## src/rtl/rgb565_burst_writer_pkg.sv

```systemverilog
// Shared types and constants for the RGB565 burst writer.
package rgb565_writer_pkg;
    localparam int RGB565_W = 16;
    localparam logic [RGB565_W-1:0] PAD_PIXEL = 16'hFFFF;

    typedef enum logic [1:0] {
        IDLE  = 2'd0,
        REQ   = 2'd1,
        BURST = 2'd2,
        DONE  = 2'd3
    } writer_state_t;
endpackage

```

## src/rtl/rgb565_burst_writer_if.sv

```systemverilog
// SDRAM write-burst bus between the writer (master) and the SDRAM controller (slave).
interface rgb565_burst_writer_if #(
    parameter int ADDR_W = 24
);
    import rgb565_writer_pkg::*;

    logic                wr_req;
    logic [ADDR_W-1:0]   wr_addr;
    logic                wr_ack;
    logic                wr_data_pull;
    logic [RGB565_W-1:0] wr_data;

    modport master (
        output wr_req,
        output wr_addr,
        output wr_data,
        input  wr_ack,
        input  wr_data_pull
    );

    modport slave (
        input  wr_req,
        input  wr_addr,
        input  wr_data,
        output wr_ack,
        output wr_data_pull
    );
endinterface

```

## src/rtl/rgb565_burst_writer_pixel_sync_fifo.sv

```systemverilog
// First-word-fall-through pixel FIFO with synchronous clear; DEPTH must be a power of two.
module pixel_sync_fifo #(
    parameter  int WIDTH = 16,
    parameter  int DEPTH = 16,
    localparam int AW    = $clog2(DEPTH)
) (
    input  logic             clk,
    input  logic             srst,
    input  logic             push,
    input  logic             pop,
    input  logic [WIDTH-1:0] din,
    output logic [WIDTH-1:0] dout,
    output logic [AW:0]      count,
    output logic             full,
    output logic             empty
);
    logic [WIDTH-1:0] mem_q [DEPTH];
    logic [AW-1:0]    wr_ptr_q, wr_ptr_d;
    logic [AW-1:0]    rd_ptr_q, rd_ptr_d;
    logic [AW:0]      count_q, count_d;
    logic             do_push, do_pop;

    assign full    = (count_q == (AW+1)'(DEPTH));
    assign empty   = (count_q == '0);
    assign count   = count_q;
    assign do_push = push && !full;
    assign do_pop  = pop && !empty;
    assign dout    = mem_q[rd_ptr_q];

    always_comb begin
        wr_ptr_d = wr_ptr_q;
        rd_ptr_d = rd_ptr_q;
        count_d  = count_q;
        if (do_push) begin
            wr_ptr_d = wr_ptr_q + 1'b1;
        end
        if (do_pop) begin
            rd_ptr_d = rd_ptr_q + 1'b1;
        end
        case ({do_push, do_pop})
            2'b10:   count_d = count_q + 1'b1;
            2'b01:   count_d = count_q - 1'b1;
            default: count_d = count_q;
        endcase
    end

    always_ff @(posedge clk) begin
        if (srst) begin
            wr_ptr_q <= '0;
            rd_ptr_q <= '0;
            count_q  <= '0;
        end else begin
            wr_ptr_q <= wr_ptr_d;
            rd_ptr_q <= rd_ptr_d;
            count_q  <= count_d;
        end
    end

    // Storage carries no reset so it can map onto RAM primitives.
    always_ff @(posedge clk) begin
        if (do_push) begin
            mem_q[wr_ptr_q] <= din;
        end
    end
endmodule

```

## src/rtl/rgb565_burst_writer.sv

```systemverilog
// Buffers an RGB565 pixel stream and writes it to SDRAM as fixed-length padded bursts.
// Optional pixel_count output enabled by defining RGB565_BURST_WRITER_PIXCNT_EN.
module rgb565_burst_writer
    import rgb565_writer_pkg::*;
#(
    parameter int                BURST_LEN  = 4,
    parameter int                FIFO_DEPTH = 16,
    parameter int                ADDR_W     = 24,
    parameter logic [ADDR_W-1:0] FRAME_BASE = '0
) (
    input  logic                  writer_clk,
    input  logic                  writer_reset,
    input  logic                  frame_start,
    input  logic [RGB565_W-1:0]   pixel_in,
    input  logic                  pixel_valid,
    input  logic                  frame_end,
    rgb565_burst_writer_if.master wr_bus,
`ifdef RGB565_BURST_WRITER_PIXCNT_EN
    output logic [23:0]           pixel_count,
`endif
    output logic                  frame_written,
    output logic                  fifo_overflow
);
    localparam int CNT_W  = $clog2(FIFO_DEPTH) + 1;
    localparam int BEAT_W = (BURST_LEN > 1) ? $clog2(BURST_LEN) : 1;

    writer_state_t       state_q, state_d;
    logic [ADDR_W-1:0]   addr_q, addr_d;
    logic [BEAT_W-1:0]   beat_q, beat_d;
    logic                pad_q, pad_d;
    logic                fe_l_q, fe_l_d;
    logic                ovf_q, ovf_d;

    logic                fifo_push, fifo_pop;
    logic [RGB565_W-1:0] fifo_head;
    logic [CNT_W-1:0]    fifo_count;
    logic                fifo_full, fifo_empty;
    logic                arm;

    pixel_sync_fifo #(
        .WIDTH (RGB565_W),
        .DEPTH (FIFO_DEPTH)
    ) u_fifo (
        .clk   (writer_clk),
        .srst  (writer_reset),
        .push  (fifo_push),
        .pop   (fifo_pop),
        .din   (pixel_in),
        .dout  (fifo_head),
        .count (fifo_count),
        .full  (fifo_full),
        .empty (fifo_empty)
    );

    // frame_start only re-arms when nothing of the previous frame is still in flight.
    assign arm       = frame_start && ((state_q == DONE) || (state_q == IDLE && fifo_empty));
    assign fifo_push = (state_q != DONE) && pixel_valid && !fifo_full;

    always_comb begin
        state_d  = state_q;
        addr_d   = addr_q;
        beat_d   = beat_q;
        pad_d    = pad_q;
        fe_l_d   = fe_l_q | frame_end;
        ovf_d    = ovf_q | ((state_q != DONE) && pixel_valid && fifo_full);
        fifo_pop = 1'b0;
        case (state_q)
            IDLE: begin
                if (arm) begin
                    addr_d = FRAME_BASE;
                    fe_l_d = 1'b0;
                    ovf_d  = 1'b0;
                end else if (fifo_count >= CNT_W'(BURST_LEN)) begin
                    state_d = REQ;
                end else if (fe_l_q && !fifo_empty) begin
                    state_d = REQ;
                    pad_d   = 1'b1;
                end else if (fe_l_q) begin
                    state_d = DONE;
                end
            end
            REQ: begin
                if (wr_bus.wr_ack) begin
                    state_d = BURST;
                    beat_d  = '0;
                end
            end
            BURST: begin
                if (wr_bus.wr_data_pull) begin
                    fifo_pop = !fifo_empty;
                    if (beat_q == BEAT_W'(BURST_LEN - 1)) begin
                        addr_d  = addr_q + ADDR_W'(BURST_LEN);
                        pad_d   = 1'b0;
                        beat_d  = '0;
                        state_d = IDLE;
                    end else begin
                        beat_d = beat_q + 1'b1;
                    end
                end
            end
            DONE: begin
                if (arm) begin
                    state_d = IDLE;
                    addr_d  = FRAME_BASE;
                    fe_l_d  = 1'b0;
                    ovf_d   = 1'b0;
                end
            end
            default: state_d = IDLE;
        endcase
    end

    always_ff @(posedge writer_clk) begin
        if (writer_reset) begin
            state_q <= IDLE;
            addr_q  <= FRAME_BASE;
            beat_q  <= '0;
            pad_q   <= 1'b0;
            fe_l_q  <= 1'b0;
            ovf_q   <= 1'b0;
        end else begin
            state_q <= state_d;
            addr_q  <= addr_d;
            beat_q  <= beat_d;
            pad_q   <= pad_d;
            fe_l_q  <= fe_l_d;
            ovf_q   <= ovf_d;
        end
    end

    assign wr_bus.wr_req  = (state_q == REQ);
    assign wr_bus.wr_addr = addr_q;
    assign wr_bus.wr_data = fifo_empty ? PAD_PIXEL : fifo_head;
    assign frame_written  = (state_q == DONE);
    assign fifo_overflow  = ovf_q;

`ifdef RGB565_BURST_WRITER_PIXCNT_EN
    logic [23:0] pixcnt_q, pixcnt_d;

    always_comb begin
        pixcnt_d = pixcnt_q;
        if (arm) begin
            pixcnt_d = fifo_push ? 24'd1 : 24'd0;
        end else if (fifo_push && (pixcnt_q != '1)) begin
            pixcnt_d = pixcnt_q + 24'd1;
        end
    end

    always_ff @(posedge writer_clk) begin
        if (writer_reset) begin
            pixcnt_q <= '0;
        end else begin
            pixcnt_q <= pixcnt_d;
        end
    end

    assign pixel_count = pixcnt_q;
`endif
endmodule
```

## src/flat_wrapper.sv

```systemverilog
// flat-port wrapper written by rule: the top's interface ports become plain ports
module rgb565_burst_writer_flat import rgb565_writer_pkg::*;
#(
    parameter int                BURST_LEN  = 4,
    parameter int                FIFO_DEPTH = 16,
    parameter int                ADDR_W     = 24,
    parameter logic [ADDR_W-1:0] FRAME_BASE = '0
)
  (writer_clk, writer_reset, frame_start, pixel_in, pixel_valid, frame_end, frame_written, fifo_overflow, wr_bus_wr_req, wr_bus_wr_addr, wr_bus_wr_data, wr_bus_wr_ack, wr_bus_wr_data_pull);
  rgb565_burst_writer_if #(.ADDR_W(ADDR_W)) wr_bus_i ();
  input  logic writer_clk;
  input  logic writer_reset;
  input  logic frame_start;
  input  logic [RGB565_W-1:0] pixel_in;
  input  logic pixel_valid;
  input  logic frame_end;
  output logic frame_written;
  output logic fifo_overflow;
  output wire logic [$bits(wr_bus_i.wr_req)-1:0] wr_bus_wr_req;
  output wire logic [$bits(wr_bus_i.wr_addr)-1:0] wr_bus_wr_addr;
  output wire logic [$bits(wr_bus_i.wr_data)-1:0] wr_bus_wr_data;
  input wire logic [$bits(wr_bus_i.wr_ack)-1:0] wr_bus_wr_ack;
  input wire logic [$bits(wr_bus_i.wr_data_pull)-1:0] wr_bus_wr_data_pull;
  assign wr_bus_wr_req = wr_bus_i.wr_req;
  assign wr_bus_wr_addr = wr_bus_i.wr_addr;
  assign wr_bus_wr_data = wr_bus_i.wr_data;
  assign wr_bus_i.wr_ack = wr_bus_wr_ack;
  assign wr_bus_i.wr_data_pull = wr_bus_wr_data_pull;
  rgb565_burst_writer #(.BURST_LEN(BURST_LEN), .FIFO_DEPTH(FIFO_DEPTH), .ADDR_W(ADDR_W), .FRAME_BASE(FRAME_BASE)) u_core (.writer_clk(writer_clk), .writer_reset(writer_reset), .frame_start(frame_start), .pixel_in(pixel_in), .pixel_valid(pixel_valid), .frame_end(frame_end), .wr_bus(wr_bus_i), .frame_written(frame_written), .fifo_overflow(fifo_overflow));
endmodule
```

## config.mk

```make
export PLATFORM = ihp-sg13g2
export DESIGN_NAME = rgb565_burst_writer_flat
export DESIGN_NICKNAME = d
export VERILOG_FILES = /design/src/rtl/rgb565_burst_writer_pkg.sv /design/src/rtl/rgb565_burst_writer_if.sv /design/src/rtl/rgb565_burst_writer_pixel_sync_fifo.sv /design/src/rtl/rgb565_burst_writer.sv /design/src/flat_wrapper.sv
export SDC_FILE = /design/constraint.sdc
export NUM_CORES = 1
export LEC_CHECK = 0
export ABC_AREA = 1
export BUFFER_PORTS_ARGS = -buffer_cell sg13g2_buf_1
export CORE_ASPECT_RATIO = 1.25
export CORE_MARGIN = 30
export CORE_UTILIZATION = 45
export CTS_CLUSTER_SIZE = 7
export DETAILED_ROUTE_END_ITERATION = 10
export PLACE_DENSITY_LB_ADDON = 0.2
export SETUP_SLACK_MARGIN = 0.15
export SYNTH_ARGS = -nofsm -noshare
export SYNTH_HDL_FRONTEND = slang
export SYNTH_SLANG_ARGS = --single-unit
```

## constraint.sdc

```tcl
create_clock -name writer_clk -period 1.8 [get_ports writer_clk]
set_input_delay 0.36 -clock writer_clk [delete_from_list [all_inputs] [get_ports writer_clk]]
set_output_delay 0.36 -clock writer_clk [all_outputs]
set_load 0.1 [all_outputs]
```

==> results.py, run 1 <==
metrics = {
    "place": {
        "dp_slack_ps": 37.5,
        "port_buffers": 63,
        "place_congestion": 0.505,
        "dp_hpwl_microns": 43100,
    },
    "setup_path": {
        "crit_slowest_cell": "dfrbpq_2",
        "crit_required_ps": 1440,
        "critPathBufInv": 3,
        "crit_family": "buffers and inverters",
        "crit_fanout": 6,
        "path_cells": "buf_4 -> mux2_1 -> a22oi_1 -> a21oi_2 -> nand2_1 -> nand3_1 -> buf_2 -> buf_8",
        "crit_path_max_incr_delay_ps": 270,
        "crit_path_end_kind": "output pin",
        "critPathArrivalTime_ps": 1530,
        "worstSetupPathType": "flop to output pin",
        "cp-start-kind": "flop",
    },
    "synthesis": {
        "netlist_instances": 1709,
        "ys_seq_area_frac": 0.552,
        "syn-cell-area_sq_um": 26700,
        "ys_ff_latch": 301,
        "yosysWarnings": 1,
        "yosysTopAreaCellShare": 0.552,
        "synth_common_cells": "301 x dfrbpq_1, 300 x nand2_1, 291 x o21ai_1",
        "syn_area_per_cell_sq_um": 15.6,
        "yosys.area.top_type": "dfrbpq_1",
        "synth.area.top_cells": "dfrbpq_1 55%, o21ai_1 9.9%, nand2_1 8.1%",
        "ys.flop_type": "dfrbpq_1",
        "yosysMostFrequentCell": "dfrbpq_1",
        "synth.distinct_cells": 34,
    },
    "floorplanning": {
        "n_tap_cell": 0,
        "std_cell_rows": 72,
        "die_w_microns": 278,
        "die_h_microns": 332,
        "core_sq_um": 59200,
        "io-pin-count": 66,
        "start_util": 0.452,
        "die-area_sq_um": 92400,
    },
    "sta": {
        "fin_crit_sh": 1.05,
        "drv_slew": 0,
        "fin_skew_ps": 5.98,
        "rsz0062_at_grt": "yes",
        "layout_setup_ws_ps": -93.1,
        "max_freq_ghz": 0.528,
        "period_minus_slack_ps": 1890,
        "tightest_slew_ps": 436,
        "drv_fanout": 0,
        "setup_viol": 15,
        "timing.setup.tns_ps": -712,
        "final_hold_viol_count": 0,
        "relSlewSlack": 0.826,
    },
    "routing": {
        "vias": 12700,
        "wl_per_cell_microns": 25.1,
        "wirelength_microns": 56500,
        "drtPass1Iterations": 4,
        "drtIter0Drc": 573,
        "via_per_inst": 5.66,
        "drt.antenna.violating_nets": 0,
        "drc_errors": 0,
    },
    "global_routing": {
        "grt.overflow.total": 0,
        "grt_max_degree": 9,
        "grt_pass1_vias": 12800,
        "antenna_found_initial": 0,
        "grt_pass1_wl_microns": 86500,
        "grt.total_usage": 0.0788,
    },
    "clock_tree": {
        "cts_root_buffer": "buf_8",
        "cts_hold_buf": 0,
        "cts_buffer_depth": 3,
        "clkTransAtPathRegs_ps": 30,
        "cts_tree": "done",
        "numCtsBuffers": 52,
        "clk_latency_ps": 320,
        "cts_num_sinks": 301,
        "htreeDepth": 3,
    },
    "pwr": {
        "peakVddDrop_mv": 18.2,
        "p_int_uw": 15500,
        "p_sw_uw": 4220,
        "powerDensity_nw_per_um2": 581,
        "combPwrFrac": 0.152,
        "p_leak_uw": 1.78,
        "total_power_uw": 19700,
        "clock_power_share": 0.319,
        "p_seq_frac": 0.529,
        "switching_share": 0.214,
    },
    "final_layout": {
        "area_growth_pct": 26.8,
        "drive_gt1_frac": 0.109,
        "diodes": 0,
        "fin_nets": 2270,
    },
    "min_path": {
        "hp-class": "input pin to flop",
    },
    "run": {
        "maxCapViolations": 0,
    },
    "status": {
        "violations": "setup timing",
        "status": "complete, but fails checks",
    },
}
-- cell families (layout without fill, tap and decap cells) --
kind of cell | after synthesis | in the layout | share of synthesized area
muxes | 7 | 7 | 0.00475
xor gates and xnor gates | 2 | 2 | 0.00109
and+or+nand+nor | 821 | 821 | 0.262
other | 2 | 303 | 0.000543
AOI/OAI and AO/OA | 362 | 362 | 0.124
buffers and inverters | 214 | 454 | 0.0559
DFF | 301 | 301 | 0.552
-- worst paths after layout --
path	startpoint	end	slack, ps	cells after the start
worst max-delay path	flop	wr_bus_wr_data[0]	-90	8
worst min-delay path	frame_end	u_core.fe_l_q	220	3
worst max register to register	u_core.u_fifo.count[2]	u_core.u_fifo.mem_q[9][2]	280	9
worst min register to register	u_core.u_fifo.mem_q[13][8]	u_core.u_fifo.mem_q[13][8]	280	2
-- placed cells by master, fill, tap and decap left out, types with 2 or more instances in the layout --
master,count
dfrbpq_2,3
inv_1,80
o21ai_1,291
a21oi_2,11
buf_1,192
a21oi_1,48
a221oi_1,4
nor3_1,18
buf_2,37
nor2_1,39
nor3_2,11
nand4_1,2
buf_16,55
mux2_1,7
dfrbpq_1,298
nor2b_1,5
nor2b_2,3
nand2_1,295
nand2b_1,210
nand3_1,197
buf_4,34
inv_2,5
a22oi_1,8
buf_8,50
nor2_2,11
tielo,2
tiehi,301
nand2_2,23
nor4_1,2
-- flip-flops by register name (all words and copies together), names as in the netlist, named ones only --
signal	cells
u_core.u_fifo.mem_q	256
u_core.wr_bus.wr_addr	22
u_core.u_fifo.count	5
u_core.u_fifo.rd_ptr_q	4
u_core.u_fifo.wr_ptr_q	4
u_core.beat_q	2
u_core.state_q	2
u_core.fe_l_q	1
u_core.fifo_overflow	1
-- cell type report --
| class | count | area [sq um] |
|---|---|---|
| fill | 3194 | 25300 |
| sequential | 301 | 14800 |
| multi-input combinational | 1192 | 10600 |
| timing repair buffer | 311 | 3510 |
| clock buffer | 57 | 2390 |
| tie | 303 | 2200 |
| inverter | 86 | 490 |
-- worst reg2reg max path: cells and delay by family (launching register included) --
family / cells / stage delay, ps
DFF: 1 / 240
AOI/OAI and AO/OA: 1 / 110
buffers and inverters: 2 / 260
and+or+nand+nor: 6 / 770
-- metrics by stage --
step                cell area [sq um]   util  hold WS, ps  instances
floorplan                       29200      -          257       2010
global placement                30700  0.519          274       2173
detailed placement              30700  0.519          279       2173
CTS                             33500  0.566          179       2237
global route                    33900  0.573          167       2250
finish                          33900  0.573          216       2250
-- repair_timing --
item	4_1_cts	5_1_grt
resized for setup	66	30
pin swaps	21	28
setup endpoints to repair	40	31
setup buffers	7	13
-- routing by layer --
metal | vias to the layer above | wire length, microns | GRT usage
Metal5 | - | 41 | 0
Metal4 | 2 | 1710 | 0
Metal3 | 269 | 24600 | 0.126
Metal2 | 5760 | 30200 | 0.195
Metal1 | 6693 | - | -
-- power by group through the flow --
stage                     clock [uW]  combinational [uW]  sequential (uW)
after floorplan                    0                2070            10400
after global placement             0                2890            10500
after detailed placement           0                2950            10500
after CTS                       6340                2980            10400
after global routing            6580                3240            10500
final                           6270                2990            10400
(Power assumes the default switching activity.)
==> run 2, diff against run 1 <==
--- a/config.mk
+++ b/config.mk
@@ -7,7 +7,7 @@
 export LEC_CHECK = 0
 export ABC_AREA = 1
 export BUFFER_PORTS_ARGS = -buffer_cell sg13g2_buf_1
-export CORE_ASPECT_RATIO = 1.25
+export CORE_ASPECT_RATIO = 1.5
 export CORE_MARGIN = 30
 export CORE_UTILIZATION = 45
 export CTS_CLUSTER_SIZE = 7
@@ -16,4 +16,5 @@
 export SETUP_SLACK_MARGIN = 0.15
 export SYNTH_ARGS = -nofsm -noshare
 export SYNTH_HDL_FRONTEND = slang
+export SYNTH_HIERARCHICAL = 1
 export SYNTH_SLANG_ARGS = --single-unit
==> run 2 against run 1 <==
Effect of this change: the flow still finishes with violations (setup timing); cell count increased by 0.80%; utilization increased by 1.6 points; power increased by 1.3%; count of clock-buffer cells in the layout increased by 8; sequential share of layout area decreased by 0.51 points; critical path depth increased by 2; worst setup slack improved by 24 ps; combinational power decreased by 6%; clock power increased by 8.5%; sequential cell count unchanged; die area about the same; non-clock buffer count decreased by 3; critical path type unchanged; highest routed layer unchanged.
==> results.py, run 2 <==
metrics = {
    "setup_path": {
        "crit_family": "buffers and inverters",
        "rrSetupSlack_ps": 260,
        "critPathBufInv": 5,
        "path_cells": "inv_4 -> buf_16 -> buf_16 -> buf_8 -> a21oi_2 -> o21ai_1 -> a22oi_1 -> o21ai_1 -> nand2b_1 -> buf_8",
        "crit_path_end_kind": "output pin",
        "critPathArrivalTime_ps": 1510,
        "worst-r2r-cell-count": 16,
        "path_depth": 10,
        "crit_fanout": 8,
        "crit_required_ps": 1440,
        "timing.rr.end": "u_core/wr_bus.wr_addr[13]",
        "crit_path_max_incr_delay_ps": 240,
        "worstSetupPathType": "flop to output pin",
        "reg2reg_from": "u_core/u_fifo/count[3]",
        "crit_slowest_cell": "dfrbpq_2",
        "cp-start-kind": "flop",
    },
    "synthesis": {
        "netlist_instances": 1722,
        "yosys.area.top_type": "dfrbpq_1",
        "synth.distinct_cells": 32,
        "synth_common_cells": "372 x o21ai_1, 342 x nand2_1, 301 x dfrbpq_1",
        "syn-cell-area_sq_um": 26600,
        "synth.area.top_cells": "dfrbpq_1 56%, o21ai_1 13%, nand2_1 9.3%",
        "syn_area_per_cell_sq_um": 15.4,
        "yosysMostFrequentCell": "o21ai_1",
        "yosysTopAreaCellShare": 0.555,
        "ys_ff_latch": 301,
        "yosysWarnings": 5,
        "ys_seq_area_frac": 0.555,
        "ys.flop_type": "dfrbpq_1",
    },
    "floorplanning": {
        "start_util": 0.456,
        "die_w_microns": 258,
        "die-area_sq_um": 92400,
        "die_h_microns": 358,
        "io-pin-count": 66,
        "std_cell_rows": 78,
        "core_sq_um": 58300,
        "n_tap_cell": 0,
    },
    "min_path": {
        "hp-class": "input pin to flop",
        "worstHoldPathCells": 3,
        "holdPathEnd": "u_core/fe_l_q",
        "worstHoldStart": "frame_end",
    },
    "routing": {
        "vias": 13100,
        "drt.antenna.violating_nets": 0,
        "via_per_inst": 5.79,
        "wirelength_microns": 58300,
        "drtPass1Iterations": 4,
        "drtIter0Drc": 827,
        "drc_errors": 0,
        "wl_per_cell_microns": 25.7,
    },
    "final_layout": {
        "largest_register_ffs": 256,
        "regMostFlops": "u_core/u_fifo/mem_q",
        "diodes": 0,
        "register_area_sq_um": 14800,
        "area_growth_pct": 29.3,
        "layout_common_cells": "372 x o21ai_1, 333 x nand2_1, 301 x tiehi",
        "fin_area_sq_um": 34400,
        "fin_util": 0.589,
        "drive_gt1_frac": 0.126,
        "multi_input_area_sq_um": 10100,
        "fin_nets": 2280,
        "layout_commonest_cell": "o21ai_1",
        "nFillCells": 3109,
    },
    "pwr": {
        "peakVddDrop_mv": 31.9,
        "powerDensity_nw_per_um2": 580,
        "p_leak_uw": 1.72,
    },
    "run": {
        "maxCapViolations": 0,
    },
    "sta": {
        "period_minus_slack_ps": 1870,
        "layout_setup_ws_ps": -68.7,
        "drv_slew": 0,
        "final_hold_viol_count": 0,
        "drv_fanout": 0,
        "fin_crit_sh": 1.04,
        "max_freq_ghz": 0.535,
        "relSlewSlack": 0.824,
        "fin_skew_ps": 4.33,
        "rsz0062_at_grt": "yes",
        "timing.setup.tns_ps": -450,
        "tightest_slew_ps": 440,
        "setup_viol": 13,
    },
    "global_routing": {
        "grt_pass1_wl_microns": 88500,
        "grt.total_usage": 0.0823,
        "grt_max_degree": 9,
        "grt_pass1_vias": 12800,
        "antenna_found_initial": 1,
        "grt.overflow.total": 0,
    },
    "place": {
        "port_buffers": 63,
        "dp_hpwl_microns": 44400,
        "place_area_sq_um": 30600,
        "place_congestion": 0.501,
        "dp_slack_ps": 74.5,
    },
    "clock_tree": {
        "clk_latency_ps": 280,
        "cts_tree": "done",
        "cts_hold_buf": 0,
        "cts_root_buffer": "buf_16",
        "clkTransAtPathRegs_ps": 20,
        "htreeDepth": 3,
        "cts_buffer_depth": 3,
        "numCtsBuffers": 52,
        "cts_num_sinks": 301,
    },
    "status": {
        "status": "complete, but fails checks",
        "violations": "setup timing",
    },
}
[run 2: kinds of logic (layout without fill, tap and decap cells)]
family	after synthesis	in the layout	share of synthesized area
other	3	303	0.000820
DFF	301	301	0.555
and+or+nand+nor	624	624	0.193
AOI/OAI and AO/OA	515	515	0.178
xor gates and xnor gates	3	3	0.00164
buffers and inverters	276	522	0.0716
[run 2: report_power, final]
group          switching [uW]  total (uW)  internal [uW]
Sequential                275       10300          10000
Combinational            1820        2820            997
Clock                    2150        6800           4650
Total                    4250       19900          15700
[run 2: timing repair]
action	4_1_cts	5_1_grt
setup buffers	5	11
pin swaps	40	41
endpoints found under the hold margin	0	0
resized for setup	94	52
setup endpoints to repair	16	114
[run 2: layout make-up]
cell class / instances / area share
Multi-Input combinational cell: 1142 / 0.293
Tie cell: 303 / 0.0640
Clock buffer: 65 / 0.0770
Inverter: 149 / 0.0244
Sequential cell: 301 / 0.430
Timing Repair Buffer: 308 / 0.111
[run 2: routing by layer]
metal	share of wire	track usage	routed length, microns	vias to the layer above
Metal1	-	-	-	6745
Metal2	0.56	0.216	32500	6047
Metal3	0.40	0.121	23500	333
Metal4	0.041	0.00167	2360	2
Metal5	0.000034	0	2	-
[run 2: worst reg2reg max path, stage by stage (launching register included)]
cell and delay [ps]:
dfrbpq_2 200, nor2_2 60, nand2_1 70, nor2b_2 100, inv_2 50, a21oi_2 80, o21ai_1 100, nand2_2 80
inv_2 40, nor2b_2 50, and2_2 120, nand2_2 60, nor2b_2 80, nand2_2 80, nor2_2 90, xnor2_1 100
nor2_1 40
[run 2: metrics by stage]
step                      hold slack [ps]  std cells  total power, uW
final                                 257       2268            19900
after global routing                  242       2268            20600
after CTS                             223       2257            19900
after detailed placement              281       2187            13100
after global placement                276       2187            13100
after floorplan                       257       2022            12100
[run 2: worst max-delay path by stage]
stage,startpoint,endpoint,slack [ps]
finish,flop,wr_bus_wr_data[0],-70
global route,flop,wr_bus_wr_data[12],-210
CTS,flop,wr_bus_wr_data[3],-120
detailed placement,flop,wr_bus_wr_data[4],70
global placement,flop,wr_bus_wr_data[4],90
floorplan,flop,wr_bus_wr_data[4],140
==> run 3, diff against run 2 <==
--- a/config.mk
+++ b/config.mk
@@ -5,7 +5,6 @@
 export SDC_FILE = /design/constraint.sdc
 export NUM_CORES = 1
 export LEC_CHECK = 0
-export ABC_AREA = 1
 export BUFFER_PORTS_ARGS = -buffer_cell sg13g2_buf_1
 export CORE_ASPECT_RATIO = 1.5
 export CORE_MARGIN = 30
==> run 3 against run 2 <==
Effect of this change: the run now ends clean; critical endpoint is now wr_bus_wr_data[11]; largest power group unchanged; power decreased by 8.7%; register-to-register slack got worse by 60 ps; fmax increased by 4.4%; synthesized cell count decreased by 38%; sequential share of layout area increased by 1.5 points; sequential power about the same; critical path type unchanged; clock power decreased by 1%.
==> results.py, run 3 <==
metrics = {
    "setup_path": {
        "crit_required_ps": 1440,
        "crit_fanout": 4,
        "crit_path_end_kind": "output pin",
        "worstSetupPathType": "flop to output pin",
        "rrSetupSlack_ps": 200,
        "critPathArrivalTime_ps": 1430,
        "cp-start-kind": "flop",
    },
    "routing": {
        "drtIter0Drc": 444,
        "drt.antenna.violating_nets": 0,
        "dr_wl_metal3_microns": 20400,
        "wl_per_cell_microns": 31.1,
        "vias": 9138,
        "via_per_inst": 5.85,
        "route.metal4.wl_microns": 607,
        "drc_errors": 0,
        "wirelength_microns": 48600,
        "drtPass1Iterations": 4,
        "drt-metal2-wl_microns": 27600,
    },
    "synthesis": {
        "ys_ff_latch": 301,
        "syn_area_per_cell_sq_um": 24.8,
        "yosysTopAreaCellShare": 0.560,
        "yosys.area.top_type": "dfrbpq_1",
        "syn-cell-area_sq_um": 26300,
        "synth_common_cells": "301 x dfrbpq_1, 255 x mux2_1, 65 x mux4_1",
        "synth.area.top_cells": "dfrbpq_1 56%, mux2_1 18%, mux4_1 9.4%",
        "yosysMostFrequentCell": "dfrbpq_1",
        "synth.distinct_cells": 41,
        "ys.flop_type": "dfrbpq_1",
        "yosysWarnings": 5,
        "ys_seq_area_frac": 0.560,
        "netlist_instances": 1062,
    },
    "floorplanning": {
        "n_tap_cell": 0,
        "start_util": 0.453,
        "die-area_sq_um": 91800,
        "die_w_microns": 258,
        "die_h_microns": 356,
        "std_cell_rows": 78,
        "io-pin-count": 66,
        "core_sq_um": 58200,
    },
    "clock_tree": {
        "htreeDepth": 3,
        "cts_tree": "done",
        "cts_hold_buf": 0,
        "cts_num_sinks": 301,
        "clk_latency_ps": 270,
        "clkTransAtPathRegs_ps": 20,
        "cts_root_buffer": "buf_16",
        "cts_buffer_depth": 3,
        "numCtsBuffers": 52,
    },
    "sta": {
        "relSlewSlack": 0.819,
        "max_freq_ghz": 0.559,
        "period_minus_slack_ps": 1790,
        "final_hold_viol_count": 0,
        "rsz0062_at_grt": "yes",
        "timing.hold.ws_ps": 266,
        "fin_skew_ps": 7.99,
        "drv_fanout": 0,
        "tightest_slew_ps": 454,
        "setup_viol": 0,
        "fin_crit_sh": 0.994,
        "drv_slew": 0,
        "timing.setup.tns_ps": 0,
    },
    "pwr": {
        "combPwrFrac": 0.081,
        "p_seq_frac": 0.550,
        "switching_share": 0.166,
        "peakVddDrop_mv": 6.98,
        "p_leak_uw": 1.81,
        "clock_power_share": 0.369,
        "p_sw_uw": 3020,
        "p_int_uw": 15200,
        "powerDensity_nw_per_um2": 548,
    },
    "final_layout": {
        "layout_commonest_cell": "tiehi",
        "fin_util": 0.570,
        "final_cell_count_no_fill": 1562,
        "layout_common_cells": "301 x tiehi, 294 x dfrbpq_1, 255 x mux2_1",
        "regMostFlops": "u_core/u_fifo/mem_q",
        "diodes": 0,
        "drive_gt1_frac": 0.140,
        "largest_register_ffs": 256,
        "area_growth_pct": 26.0,
        "fin_nets": 1578,
    },
    "global_routing": {
        "grt.overflow.total": 0,
        "antenna_found_initial": 0,
        "grt.total_usage": 0.0691,
        "grt_pass1_vias": 9813,
        "grt_pass1_wl_microns": 72800,
        "grt_max_degree": 9,
    },
    "run": {
        "maxCapViolations": 0,
    },
    "status": {
        "status": "completed",
    },
    "min_path": {
        "hp-class": "input pin to flop",
    },
    "place": {
        "port_buffers": 63,
        "numPlacedInstances": 1469,
        "place_congestion": 0.489,
        "dp_hpwl_microns": 35900,
    },
}
[run 3: worst paths after layout]
kind	from	end	cells past startpoint
worst min-delay path	frame_end	u_core/fe_l_q	3
worst max-delay path	flop	wr_bus_wr_data[11]	9
worst max register to register	u_core/u_fifo/count[2]	u_core/u_fifo/mem_q[9][10]	11
worst min register to register	u_core/fifo_overflow	u_core/fifo_overflow	2
[run 3: final cells by class]
cell class / count / area, sq um
tie cells: 303 / 2200
repair buffers: 251 / 3290
inverters: 24 / 132
multi-input cells: 622 / 10200
fillers: 2908 / 25000
flip-flops and latches: 301 / 14800
clock buffers: 61 / 2610
[run 3: stage by stage]
stage                     worst slack, ps  area, sq um  total power (uW)
after floorplan                       142        28500             11100
after global placement              -43.2        29600             11500
after detailed placement            -69.9        29600             11500
after CTS                           -60.2        32700             18200
after global routing                 -129        33200             18700
final                                10.4        33200             18200
[run 3: critical path: stages, from the launching register on]
cell	delay, ps
dfrbpq_2	210
buf_8	90
buf_16	70
buf_2	70
buf_8	80
mux4_1	210
a22oi_1	100
nand2_1	70
or2_2	140
buf_8	110
[run 3: what timing repair did]
action                     CTS  global route
gates resized for setup     39            43
setup buffers                9            23
pin swaps                   22            34
setup endpoints to repair  184           206
[run 3: power by group through the flow]
| stage | clock [uW] | combinational, uW | sequential, uW |
|---|---|---|---|
| after floorplan | 0 | 1090 | 9990 |
| after global placement | 0 | 1410 | 10100 |
| after detailed placement | 0 | 1420 | 10100 |
| after CTS | 6790 | 1440 | 10000 |
| after global routing | 7040 | 1590 | 10000 |
| final | 6720 | 1470 | 10000 |
[run 3: logic make-up (layout without fill, tap and decap cells)]
| family | after synthesis | count (layout) | synth area share |
|---|---|---|---|
| compound gates | 107 | 107 | 0.0409 |
| xor+xnor | 5 | 5 | 0.00276 |
| buf+inv | 136 | 336 | 0.0554 |
| flops | 301 | 301 | 0.560 |
| mux | 327 | 327 | 0.275 |
| other cells | 3 | 303 | 0.000827 |
| simple gates | 183 | 183 | 0.0652 |
[run 3: metal layers]
layer | track usage | vias up | part of all wire
Metal1 | - | 4876 | -
Metal5 | 0 | - | 0.00010
Metal4 | 0 | 2 | 0.012
Metal3 | 0.105 | 81 | 0.42
Metal2 | 0.178 | 4179 | 0.57
